File: config.mk
export PLATFORM = ihp-sg13g2
export DESIGN_NAME = fetch_unit
export DESIGN_NICKNAME = d
export VERILOG_FILES = /design/src/rtl/fetch_unit.sv
export SDC_FILE = /design/constraint.sdc
export NUM_CORES = 1
export LEC_CHECK = 0
export BUFFER_PORTS_ARGS = -buffer_cell sg13g2_buf_2
export CORE_MARGIN = 20
export CORE_UTILIZATION = 30
export DETAILED_ROUTE_END_ITERATION = 12
export GPL_TIMING_DRIVEN = 0
export MAX_ROUTING_LAYER = Metal4
export SETUP_SLACK_MARGIN = 0.2
export SLEW_MARGIN = 20
export SYNTH_ARGS = -nofsm -noshare
export SYNTH_HDL_FRONTEND = slang
export SYNTH_SLANG_ARGS = --single-unit
File: constraint.sdc
create_clock -name clk -period 3.1 [get_ports clk]
set_input_delay 0.31 -clock clk [delete_from_list [all_inputs] [get_ports clk]]
set_output_delay 0.31 -clock clk [all_outputs]
set_load 0.05 [all_outputs]
File: src/rtl/fetch_unit.sv
// Instruction fetch sequencer: walks the PC through IDLE/ADDR/REQ under scheduler strobes,
// runs a ROM read handshake with timeout, and halts on a halt word, limit or timeout.
module fetch_unit #(
  parameter logic [31:0] PC_RESET    = 32'h0000_0000,
  parameter logic [31:0] PROG_LIMIT  = 32'h0000_0400,
  parameter logic [31:0] HALT_WORD   = 32'hFFFF_FFFF,
  parameter int unsigned ROM_TIMEOUT = 8
) (
  input  logic        clk,
  input  logic        rst_n,
  input  logic        enableGetPC,
  input  logic        enableRomRead,
  input  logic        enableIncPC,
  input  logic        enableBX,
  input  logic [31:0] branchTarget,
  output logic [31:0] romAddr,
  output logic        romReq,
  input  logic        romAck,
  input  logic [31:0] romData,
  output logic [31:0] instruction,
  output logic [31:0] pcOut,
  output logic        fetchValid,
  output logic        doneProc,
  output logic        fetchErr
);

  typedef enum logic [1:0] {StIdle, StAddr, StReq, StHalt} state_e;
  typedef enum logic [2:0] {CmdNone, CmdGetPc, CmdRomRead, CmdIncPc, CmdBx} cmd_e;

  localparam logic [7:0] TimeoutLast = 8'(ROM_TIMEOUT - 1);

  state_e      state_q, state_d;
  logic [31:0] pc_q, pc_d;
  logic [31:0] rom_addr_q, rom_addr_d;
  logic        rom_req_q, rom_req_d;
  logic [31:0] instr_q, instr_d;
  logic        fetch_valid_q, fetch_valid_d;
  logic        done_q, done_d;
  logic        err_q, err_d;
  logic [7:0]  cnt_q, cnt_d;
  cmd_e        cmd;

  // Branch targets are word aligned; the low bits are intentionally dropped.
  logic unused_bt;
  assign unused_bt = ^branchTarget[1:0];

  // Only the highest-priority strobe is considered; if it is illegal, nothing happens.
  always_comb begin
    cmd = CmdNone;
    if (enableBX)           cmd = CmdBx;
    else if (enableIncPC)   cmd = CmdIncPc;
    else if (enableRomRead) cmd = CmdRomRead;
    else if (enableGetPC)   cmd = CmdGetPc;
  end

  always_comb begin
    state_d       = state_q;
    pc_d          = pc_q;
    rom_addr_d    = rom_addr_q;
    rom_req_d     = rom_req_q;
    instr_d       = instr_q;
    fetch_valid_d = fetch_valid_q;
    done_d        = done_q;
    err_d         = err_q;
    cnt_d         = cnt_q;

    case (state_q)
      StIdle, StAddr: begin
        case (cmd)
          CmdBx: begin
            pc_d          = {branchTarget[31:2], 2'b00};
            fetch_valid_d = 1'b0;
            state_d       = StIdle;
          end
          CmdIncPc: begin
            pc_d          = pc_q + 32'd4;
            fetch_valid_d = 1'b0;
            state_d       = StIdle;
          end
          CmdRomRead: begin
            if (state_q == StAddr) begin
              rom_req_d = 1'b1;
              cnt_d     = 8'd0;
              state_d   = StReq;
            end
          end
          CmdGetPc: begin
            if (state_q == StIdle) begin
              if (pc_q < PROG_LIMIT) begin
                rom_addr_d    = pc_q;
                fetch_valid_d = 1'b0;
                state_d       = StAddr;
              end else begin
                done_d  = 1'b1;
                state_d = StHalt;
              end
            end
          end
          default: ;
        endcase
      end
      StReq: begin
        // An ack in the expiry cycle still counts as a normal completion.
        if (romAck) begin
          instr_d   = romData;
          rom_req_d = 1'b0;
          if (romData == HALT_WORD) begin
            fetch_valid_d = 1'b0;
            done_d        = 1'b1;
            state_d       = StHalt;
          end else begin
            fetch_valid_d = 1'b1;
            state_d       = StIdle;
          end
        end else if (cnt_q == TimeoutLast) begin
          rom_req_d = 1'b0;
          err_d     = 1'b1;
          done_d    = 1'b1;
          state_d   = StHalt;
        end else begin
          cnt_d = cnt_q + 8'd1;
        end
      end
      StHalt: begin
        rom_req_d = 1'b0;
        done_d    = 1'b1;
      end
      default: state_d = StIdle;
    endcase
  end

  always_ff @(posedge clk or negedge rst_n) begin
    if (!rst_n) begin
      state_q       <= StIdle;
      pc_q          <= PC_RESET;
      rom_addr_q    <= PC_RESET;
      rom_req_q     <= 1'b0;
      instr_q       <= 32'd0;
      fetch_valid_q <= 1'b0;
      done_q        <= 1'b0;
      err_q         <= 1'b0;
      cnt_q         <= 8'd0;
    end else begin
      state_q       <= state_d;
      pc_q          <= pc_d;
      rom_addr_q    <= rom_addr_d;
      rom_req_q     <= rom_req_d;
      instr_q       <= instr_d;
      fetch_valid_q <= fetch_valid_d;
      done_q        <= done_d;
      err_q         <= err_d;
      cnt_q         <= cnt_d;
    end
  end

  assign romAddr     = rom_addr_q;
  assign romReq      = rom_req_q;
  assign instruction = instr_q;
  assign pcOut       = pc_q;
  assign fetchValid  = fetch_valid_q;
  assign doneProc    = done_q;
  assign fetchErr    = err_q;

endmodule

==> out/qor.yml, run 1 <==
fin_skew_ns: 0.003034
wl_metal3_mm: 12.42
io_pins: 171
period_share_pct: 56.86
maxCapViolations: 0
path_clk_slew_ns: 0.03
cts_tree: "built"
worstMarginPinSlew_ns: 0.3862
drt_wl_total_mm: 24.63
dieArea_um2: 47050
port_buffers: 162
ant_nets: 0
ctsResizeCount: 0
antennaDiodeCount: 0
post-cts-setup-buffers: 0
clk_latency_ns: 0.30
fin_crit_ns: 1.763
die_h_um: 216.9
vias_per_cell: 6.291
grt_pass1_vias: 4714
critPathKind: "register to register"
setup_viol_count_final: 0
rsz0062_at_grt: "no"
routabilityCongestion: 0.7790
slew_headroom_pct: 84.60
p_leak_nw: 1253
ys_seq_area_share_pct: 55.31
antenna_found_initial: 0
cpMaxStageDelayCell: "nand4_1"
overflow: 0
synth_ff_type: "dfrbpq_1"
routed.top_layer: "Metal4"
cts_buffers: 17
final_net_count: 789
routedWlPerCell_um: 34.11
outcome: "finished, violations left"
fin_util_pct: 38.89
hold_buffers: 0
start_util_pct: 30.57
clk_path_buf_depth: 2
grt_use_total_pct: 9.540
end_kind: "register"
drt_pass1_iterations: 4
dp_hpwl_mm: 19.85
grt_max_degree: 17
core_area_um2: 30710
remaining_drc_errors: 0
holdCritPathClass: "input pin to register"
final_common_cell: "buf_2"
mostFrequentLayoutCells: "167 x buf_2, 106 x dfrbpq_1, 63 x buf_1"
power_density_nw_per_um2: 500.3
ys_ff_latch: 106
drv_fanout: 1
syn_to_final_growth_pct: 27.23
grt_pass1_wl_mm: 36.24
via_count: 4542
wl_metal2_mm: 11.58
numClockSinks: 106
path_cells: "buf_4, nor4_1, nand4_1, nor2_1, nand3_1, buf_1, buf_4, buf_1, mux2_2"
postSynthAreaPerCell_um2: 18.97
n_tap_cell: 0
drive_above_1_share_pct: 28.12
die_w_um: 216.9
worst_path_largest_cell_delay_ns: 0.31
drt_iter0_markers: 250
violations: "fanout limit"
htreeDepth: 4
synth_cell_types: 36
finalSetupTns_ns: 0
routed-wl-metal4_um: 624
cts_root_buffer: "buf_8"
vdd_drop_max_mv: 5.043
hold_violations: 0
required_ns: 3.28
fmax_mhz: 567.3
yosys_warnings: 1
cp-start-kind: "register"
rows: 46
slew_viol_final: 0
netlist_instances: 495
critPathArrivalTime_ns: 1.94
cp_max_fo: 8
synth_area_um2: 9390
[worst max-delay path, delay by kind of cell, from the launching register on]
kind / cells / cell delay (ns)
flip-flops: 1 / 0.18
AND/OR/NAND/NOR: 4 / 0.77
multiplexers: 1 / 0.18
buffers and inverters: 4 / 0.50
[path summary, 6_finish.rpt]
check	end	slack, ns	start	cells after the start
min	pcOut[14]$_DFFE_PN0P_	0.21	branchTarget[14]	3
min in group asynchronous	cnt_q[7]$_DFFE_PN0P_	0.52	rst_n	3
min reg2reg	romAddr[27]$_DFFE_PN0P_	0.27	romAddr[27]$_DFFE_PN0P_	1
max	romAddr[7]$_DFFE_PN0P_	1.34	pcOut[11]$_DFFE_PN0P_	9
max reg2reg	romAddr[7]$_DFFE_PN0P_	1.34	pcOut[11]$_DFFE_PN0P_	9
max in group asynchronous	instruction[28]$_DFFE_PN0P_	1.98	rst_n	5
[power by group]
| group | internal (mW) | switching, mW | total [mW] |
|---|---|---|---|
| Sequential | 2.47 | 0.249 | 2.72 |
| Clock | 0.778 | 0.405 | 1.18 |
| Combinational | 0.724 | 1.35 | 2.08 |
| Total | 3.97 | 2.01 | 5.98 |
[state kept, by name, indices dropped and copies added, names as in the netlist]
signal,flops
cnt_q,8
romReq,1
romAddr,30
fetchValid,1
pcOut,30
state_q,2
fetchErr,1
doneProc,1
instruction,32
[cell type report]
type,count,area [um^2]
multi-input cells,331,3654
flip-flops and latches,106,5193
inverters,16,87.09
tie cells,4,29.03
clock inverters,6,32.66
fillers,1899,18770
clock buffers,17,749.3
repair buffers,201,1753
plain buffers,41,448.2
[cells in the mapped netlist (2+ instances only)]
cell type | count | area [um^2]
a21o_1 | 7 | 88.91
a21oi_1 | 15 | 136.1
a221oi_1 | 5 | 72.58
a22oi_1 | 22 | 238.7
and2_1 | 27 | 244.9
and3_1 | 4 | 50.80
and4_1 | 4 | 58.06
buf_1 | 24 | 174.2
buf_2 | 5 | 45.36
buf_4 | 6 | 87.09
buf_8 | 6 | 141.5
dfrbpq_1 | 106 | 5193
inv_1 | 16 | 87.09
mux2_1 | 48 | 870.9
nand2_1 | 29 | 210.5
nand2b_1 | 12 | 108.9
nand3_1 | 20 | 181.4
nand3b_1 | 4 | 50.80
nand4_1 | 23 | 250.4
nor2_1 | 24 | 174.2
nor2b_1 | 8 | 72.58
nor3_1 | 18 | 163.3
nor3_2 | 2 | 32.66
nor4_1 | 13 | 141.5
o21ai_1 | 28 | 254.0
or3_1 | 3 | 38.10
or4_1 | 5 | 72.58
xor2_1 | 3 | 43.55
[per-stage QoR]
stage | instances | setup WS [ns] | total power, mW | hold slack (ns) | cell area (um^2)
5_1_grt | 722 | 1.190 | 6.224 | 0.1903 | 11950
6_report | 722 | 1.337 | 5.977 | 0.2073 | 11950
3_3_place_gp | 660 | 1.165 | 4.753 | 0.2629 | 10880
3_5_place_dp | 699 | 1.313 | 4.807 | 0.2650 | 11160
4_1_cts | 722 | 1.301 | 6.017 | 0.1865 | 11950
2_1_floorplan | 498 | 1.598 | 4.102 | 0.2806 | 9411
[layer usage]
metal | track usage [%] | up-vias
Metal2 | 15.52 | 2136
Metal3 | 12.29 | 102
Metal1 | - | 2304
Metal4 | 0 | 0
Metal5 | - | -
[cell families (layout without fill, tap and decap cells)]
logic type                after synthesis  in the layout  share of synthesized area [%]
other                                   1              4                        0.07730
AOI/OAI and AO/OA                      77             77                          8.417
xor gates and xnor gates                4              4                         0.6184
muxes                                  49             49                          9.489
buffers and inverters                  57            281                          5.701
DFF                                   106            106                          55.31
and+or+nand+nor                       201            201                          20.39
(Power assumes the default switching activity.)
==> run 2, diff against run 1 <==
==> constraint.sdc (replaced) <==
create_clock -name clk -period 1.68 [get_ports clk]
set_input_delay 0.168 -clock clk [delete_from_list [all_inputs] [get_ports clk]]
set_output_delay 0.168 -clock clk [all_outputs]
set_load 0.05 [all_outputs]
==> run 2 against run 1 <==
The flow still finishes with violations (fanout limit). Routed wire length up 0.96%. Sequential share of layout area down 1.6 points. Register-to-register slack worse by 1.1 ns. Critical path type unchanged. Setup slack worse by 1.1 ns. Total power up 89%.
==> out/qor.yml, run 2 (synthesis results as in run 1) <==
outcome: "finished, violations left"  # unchanged
violations: "fanout limit"  # unchanged
path_cells: "buf_8, buf_16, nand4_1, or4_1, buf_8, buf_1, or4_1, o21ai_1, nor2b_1"  # was buf_4, nor4_1, nand4_1, nor2_1, nand3_1, buf_1, buf_4, buf_1, mux2_2
slew_headroom_pct: 85.03  # was 84.60%
grt_pass1_vias: 4725  # was 4714
hold_violations: 0  # unchanged
overflow: 0  # unchanged
maxCapViolations: 0  # unchanged
fin_crit_ns: 1.440  # was 1.763 ns
fin_util_pct: 40.48  # was 38.89%
drt_pass1_iterations: 4  # unchanged
die_w_um: 216.9  # unchanged
clk_latency_ns: 0.30  # about the same
routabilityCongestion: 0.7819  # was 0.7790
ant_nets: 0  # unchanged
wl_metal3_mm: 12.36  # was 12.42 mm
critPathTopFamily: "simple AND/OR/NAND/NOR gates"  # unchanged
largest_register_ffs: 32  # unchanged
core_area_um2: 30710  # unchanged
vias_per_cell: 6.098  # was 6.291
routedWlPerCell_um: 32.85  # was 34.11 um
dieArea_um2: 47050  # unchanged
worstMarginPinSlew_ns: 0.3754  # was 0.3862 ns
end_kind: "register"  # unchanged
critPathArrivalTime_ns: 1.62  # was 1.94 ns
holdCritPathClass: "input pin to register"  # unchanged
hold_buffers: 0  # unchanged
post-place-ws_ns: -0.04620  # was 1.313 ns
path_clk_slew_ns: 0.03  # about the same
dp_hpwl_mm: 19.73  # was 19.85 mm
n_tap_cell: 0  # unchanged
grt_max_degree: 17  # unchanged
worst_path_largest_cell_delay_ns: 0.26  # was 0.31 ns
final_net_count: 815  # was 789
placed_cells: 700  # was 699
cpMaxStageDelayCell: "or4_1"  # was nand4_1
antenna_found_initial: 0  # unchanged
rows: 46  # unchanged
power_density_nw_per_um2: 908.4  # was 500.3 nW/um^2
cts_tree: "built"  # unchanged
finalSetupTns_ns: 0  # unchanged
htreeDepth: 4  # unchanged
setup_viol_count_final: 0  # unchanged
clk_path_buf_depth: 2  # unchanged
drt_iter0_markers: 201  # was 250
fmax_mhz: 694.3  # was 567.3 MHz
cts_buffers: 17  # unchanged
setup_slack_ns: 0.2397  # was 1.337 ns
wl_metal2_mm: 11.94  # was 11.58 mm
worst-path-buf-inv: 4  # unchanged
start_util_pct: 30.57  # unchanged
cp_max_fo: 7  # was 8
syn_to_final_growth_pct: 32.43  # was 27.23%
slew_viol_final: 0  # unchanged
p_leak_nw: 1226  # was 1253 nW
die_h_um: 216.9  # unchanged
grt_use_total_pct: 9.560  # was 9.540%
cts_root_buffer: "buf_8"  # unchanged
cp-start-kind: "register"  # unchanged
port_buffers: 162  # unchanged
mostFrequentLayoutCells: "175 x buf_2, 99 x dfrbpq_1, 84 x buf_1"  # was 167 x buf_2, 106 x dfrbpq_1, 63 x buf_1
routed-wl-metal4_um: 568  # was 624 um
total_power_mw: 11.30  # was 5.977 mW
drive_above_1_share_pct: 31.04  # was 28.12%
rsz0062_at_grt: "yes"  # was no
final_common_cell: "buf_2"  # unchanged
via_count: 4616  # was 4542
required_ns: 1.86  # was 3.28 ns
drt_wl_total_mm: 24.87  # was 24.63 mm
numClockSinks: 106  # unchanged
fin_skew_ns: 0.004179  # was 0.003034 ns
remaining_drc_errors: 0  # unchanged
drv_fanout: 1  # unchanged
antennaDiodeCount: 0  # unchanged
critPathKind: "register to register"  # unchanged
vdd_drop_max_mv: 12.52  # was 5.043 mV
io_pins: 171  # unchanged
period_share_pct: 85.73  # was 56.86%
grt_pass1_wl_mm: 36.18  # was 36.24 mm
fin_cells: 757  # was 722
-- run 2: changes by cell type in the layout (fill, tap and decap cells not counted), moves of 4 or more --
cell      change
buf_8         +4
nor4_1        -8
buf_2         +8
buf_1        +21
dfrbpq_1      -7
dfrbpq_2      +7
nor4_2        +8
-- run 2: repair_timing --
item / CTS / global route
pin swaps: 4 / 9
endpoints found under the setup margin: 45 / 50
resized for setup: 9 / 25
setup buffers: 7 / 18
-- run 2: final timing paths --
check	start	endpoint	slack [ns]	cells after the start
setup / recovery	pcOut[15]$_DFFE_PN0P_	pcOut[31]$_DFFE_PN0P_	0.24	9
hold / removal	branchTarget[26]	pcOut[26]$_DFFE_PN0P_	0.06	3
setup reg to reg	pcOut[15]$_DFFE_PN0P_	pcOut[31]$_DFFE_PN0P_	0.24	9
hold reg to reg	romAddr[31]$_DFFE_PN0P_	romAddr[31]$_DFFE_PN0P_	0.27	1
max in group asynchronous	rst_n	pcOut[29]$_DFFE_PN0P_	0.84	4
min in group asynchronous	rst_n	instruction[7]$_DFFE_PN0P_	0.44	3
-- run 2: tightest hold or removal path, stage by stage --
cell,delay [ns]
buf_2,0.05
a22oi_1,0.05
nand2b_1,0.03
-- run 2: report_power, final --
group | switching [mW] | internal (mW) | total (mW)
registers | 0.473 | 4.57 | 5.04
clock network | 0.776 | 1.50 | 2.27
logic | 2.53 | 1.45 | 3.98
-- run 2: per-layer routing --
layer | GRT usage (%) | vias to the layer above | part of all wire [%]
Metal5 | - | - | 0
Metal4 | 0.02803 | 0 | 2.3
Metal3 | 12.32 | 96 | 50
Metal2 | 15.52 | 2157 | 48
Metal1 | - | 2363 | -
-- run 2: metrics by stage --
| stage | hold WS, ns | cell area, um^2 |
|---|---|---|
| after floorplan | 0.2650 | 9420 |
| after global placement | 0.2631 | 10890 |
| after detailed placement | 0.2636 | 11180 |
| after CTS | 0.04374 | 12130 |
| after global routing | 0.04360 | 12430 |
| final | 0.05983 | 12430 |
-- run 2: area by class of cell --
type | count | area [um^2]
Fill cell | 1885 | 18280
Sequential cell | 106 | 5206
Multi-Input combinational cell | 331 | 3749
Timing Repair Buffer | 227 | 2039
Clock buffer | 26 | 814.7
Buffer | 41 | 475.4
Inverter | 16 | 88.91
Clock inverter | 6 | 32.66
Tie cell | 4 | 29.03
==> run 3, diff against run 2 <==
--- a/config.mk
+++ b/config.mk
@@ -5,9 +5,11 @@
 export SDC_FILE = /design/constraint.sdc
 export NUM_CORES = 1
 export LEC_CHECK = 0
+export ABC_AREA = 1
 export BUFFER_PORTS_ARGS = -buffer_cell sg13g2_buf_2
 export CORE_MARGIN = 20
 export CORE_UTILIZATION = 30
+export CTS_CLUSTER_DIAMETER = 40
 export DETAILED_ROUTE_END_ITERATION = 12
 export GPL_TIMING_DRIVEN = 0
 export MAX_ROUTING_LAYER = Metal4
==> run 3 against run 2 <==
The flow finishes with violations (fanout limit, setup timing). Critical endpoint is now pcOut[12]$_DFFE_PN0P_. Via count is essentially flat. Synthesized cell count down 0.40%. Non-clock buffer count up 52. Register-to-register slack got worse by 1.3 ns. Combinational power is 90% lower. Clock skew up 0.013 ns.
==> out/qor.yml, run 3 <==
p_leak_nw: 1081  # was 1226 nW
worst-path-buf-inv: 24  # was 4
num-fill-cells: 1694  # was 1885
final_net_count: 882  # was 815
switching_share_pct: 17.52  # was 33.49%
antennaDiodeCount: 0  # unchanged
worst_path_largest_cell_delay_ns: 0.19  # was 0.26 ns
rsz0062_at_grt: "yes"  # unchanged
wl_metal2_mm: 13.16  # was 11.94 mm
fmax_mhz: 359.8  # was 694.3 MHz
routabilityCongestion: 0.6978  # was 0.7819
drv_fanout: 1  # unchanged
port_buffers: 164  # was 162
routed-wl-metal4_um: 348  # was 568 um
worstMarginPinSlew_ns: 0.2714  # was 0.3754 ns
n_tap_cell: 0  # unchanged
power_density_nw_per_um2: 479.9  # was 908.4 nW/um^2
remaining_drc_errors: 0  # unchanged
wl_metal3_mm: 10.75  # was 12.36 mm
cp-start-kind: "register"  # unchanged
grt_max_degree: 17  # unchanged
synth_cell_types: 27  # was 36
netlist_instances: 493  # was 495
vdd_drop_max_mv: 5.451  # was 12.52 mV
critPathTopFamily: "buffers and inverters"  # was simple AND/OR/NAND/NOR gates
slew_headroom_pct: 89.18  # was 85.03%
postSynthAreaPerCell_um2: 18.06  # was 18.97 um^2
yosysTopAreaCellShare_pct: 58.31  # was 55.31%
via_count: 4614  # was 4616
worst_hold_slack_ns: 0.04735  # was 0.05983 ns
final_common_cell: "buf_2"  # unchanged
drive_above_1_share_pct: 33.01  # was 31.04%
path_clk_slew_ns: 0.03  # about the same
fin_util_pct: 44.73  # was 40.48%
fin_crit_ns: 2.779  # was 1.440 ns
p_clk_share_pct: 36.8  # was 20.1%
period_share_pct: 165.4  # was 85.73%
largest_register_ffs: 32  # unchanged
grt_pass1_vias: 4697  # was 4725
combPwrFrac_pct: 6.7  # was 35.2%
synth_ff_type: "dfrbpq_1"  # unchanged
vias_per_cell: 5.600  # was 6.098
violations: "fanout limit, setup timing"  # was fanout limit
cp_max_fo: 3  # was 7
syn_to_final_growth_pct: 43.56  # was 32.43%
clk_latency_ns: 0.31  # was 0.30 ns
antenna_found_initial: 0  # unchanged
rows: 44  # was 46
die_h_um: 212.3  # was 216.9 um
cts_root_buffer: "buf_8"  # unchanged
dieArea_um2: 45070  # was 47050 um^2
slew_viol_final: 0  # unchanged
grt_pass1_wl_mm: 34.52  # was 36.18 mm
dp_hpwl_mm: 18.06  # was 19.73 mm
mostFrequentLayoutCells: "184 x buf_2, 131 x buf_1, 99 x dfrbpq_1"  # was 175 x buf_2, 99 x dfrbpq_1, 84 x buf_1
hold_violations: 0  # unchanged
outcome: "finished, violations left"  # unchanged
htreeDepth: 4  # unchanged
io_pins: 171  # unchanged
ys_seq_area_share_pct: 58.31  # was 55.31%
cpMaxStageDelayCell: "dfrbpq_2"  # was or4_1
cp_common_cell: "buf_1"
maxCapViolations: 0  # unchanged
numClockSinks: 106  # unchanged
synth_top_area_cell: "dfrbpq_1"  # unchanged
start_util_pct: 31.16  # was 30.57%
core_area_um2: 28580  # was 30710 um^2
setup_slack_ns: -1.099  # was 0.2397 ns
synth_area_um2: 8905  # was 9390 um^2
cts_tree: "built"  # unchanged
post-place-ws_ns: -1.559  # was -0.04620 ns
fin_skew_ns: 0.01742  # was 0.004179 ns
required_ns: 1.85  # was 1.86 ns
drt_wl_total_mm: 24.25  # was 24.87 mm
p_seq_share_pct: 56.5  # was 44.6%
die_w_um: 212.3  # was 216.9 um
setup_viol_count_final: 16  # was 0
holdCritPathClass: "input pin to register"  # unchanged
overflow: 0  # unchanged
internal_power_mw: 5.059  # was 7.511 mW
ant_nets: 0  # unchanged
drt_iter0_markers: 218  # was 201
grt_use_total_pct: 9.568  # was 9.560%
end_kind: "register"  # unchanged
p_sw_mw: 1.075  # was 3.783 mW
critPathKind: "register to register"  # unchanged
synth_area_leaders: "dfrbpq_1 58%, mux2_1 6.3%, o21ai_1 6.1%"  # was dfrbpq_1 55%, mux2_1 9.3%, o21ai_1 2.7%
drt_pass1_iterations: 4  # unchanged
clk_path_buf_depth: 2  # unchanged
ys_ff_latch: 106  # unchanged
cts_buffers: 17  # unchanged
yosys_warnings: 1  # unchanged
routedWlPerCell_um: 29.43  # was 32.85 um
critPathArrivalTime_ns: 2.95  # was 1.62 ns
synthTopCellsByCount: "106 x dfrbpq_1, 60 x o21ai_1, 51 x inv_1"  # was 106 x dfrbpq_1, 48 x mux2_1, 29 x nand2_1
synth.most_common_cell: "dfrbpq_1"  # unchanged
run 3: cell count changes in the layout (fill, tap and decap cells not counted), moves of 8 or more:
cell,change
mux2_1,-17
a21o_1,+11
buf_1,+47
nor2b_1,+12
xnor2_1,+12
o21ai_1,+32
nand3_1,-9
and2_1,-27
buf_2,+9
a22oi_1,-16
inv_1,+32
nand4_1,-13
nand2_2,+8
run 3: worst paths after layout:
| kind | from | end | slack [ns] | cells past startpoint |
|---|---|---|---|---|
| max | pcOut[2]$_DFFE_PN0P_ | pcOut[12]$_DFFE_PN0P_ | -1.10 | 32 |
| max reg2reg | pcOut[2]$_DFFE_PN0P_ | pcOut[12]$_DFFE_PN0P_ | -1.10 | 32 |
| min in group asynchronous | rst_n | pcOut[8]$_DFFE_PN0P_ | 0.23 | 2 |
| max in group asynchronous | rst_n | instruction[19]$_DFFE_PN0P_ | 0.70 | 5 |
| min reg2reg | romAddr[21]$_DFFE_PN0P_ | romAddr[21]$_DFFE_PN0P_ | 0.27 | 1 |
| min | branchTarget[2] | pcOut[2]$_DFFE_PN0P_ | 0.05 | 3 |
run 3: cell families (layout without fill, tap and decap cells):
logic type / count (synthesis) / after routing / synth area share [%]
AO/OA/AOI/OAI: 109 / 109 / 11.96
XOR/XNOR: 13 / 13 / 2.119
buffers and inverters: 80 / 408 / 5.868
flip-flops: 106 / 106 / 58.31
multiplexers: 32 / 32 / 6.541
other: 1 / 4 / 0.08150
AND/OR/NAND/NOR: 152 / 152 / 15.12
run 3: worst min-delay path: cells and delay by family:
kind                   cells  cell delay [ns]
buffers and inverters      1             0.06
and+or+nand+nor            1             0.03
AOI/OAI and AO/OA          1             0.05
run 3: through the flow:
| stage | cells | setup TNS [ns] | cell area, um^2 | power (mW) |
|---|---|---|---|---|
| after CTS | 772 | -9.970 | 11970 | 6.156 |
| after global routing | 824 | -15.93 | 12780 | 6.306 |
| after floorplan | 496 | -7.437 | 8949 | 3.687 |
| after detailed placement | 696 | -27.03 | 10700 | 3.881 |
| after global placement | 660 | -28.69 | 10440 | 3.868 |
| final | 824 | -13.34 | 12780 | 6.135 |
run 3: final cells by class:
cell class	count	area (um^2)	area share, %
Sequential cell	106	5206	40.72
Tie cell	4	29.03	0.2271
Multi-Input combinational cell	306	3357	26.26
Inverter	56	335.7	2.626
Buffer	24	339.3	2.654
Clock inverter	6	32.66	0.2555
Clock buffer	26	814.7	6.372
Timing Repair Buffer	296	2671	20.89
run 3: timing repair:
| action | 4_1_cts | 5_1_grt |
|---|---|---|
| setup buffers | 44 | 52 |
| hold endpoints to repair | 0 | 0 |
| cloned | 0 | 0 |
| setup endpoints to repair | 58 | 76 |
| pin swaps | 21 | 29 |
| hold buffers | 0 | 0 |
| gates resized for setup | 25 | 61 |
run 3: power groups by stage:
| stage | clock network (mW) | registers, mW | logic, mW |
|---|---|---|---|
| floorplan | 0 | 3.58 | 0.104 |
| global placement | 0 | 3.50 | 0.366 |
| detailed placement | 0 | 3.49 | 0.386 |
| CTS | 2.30 | 3.46 | 0.393 |
| global route | 2.39 | 3.47 | 0.442 |
| finish | 2.26 | 3.47 | 0.409 |
run 3: metal layers:
metal   part of all wire [%]  vias up  GRT usage (%)
Metal1                     -     2387              -
Metal4                   1.4        0              0
Metal5                     0        -              -
Metal2                    54     2144          17.08
Metal3                    44       83          11.16
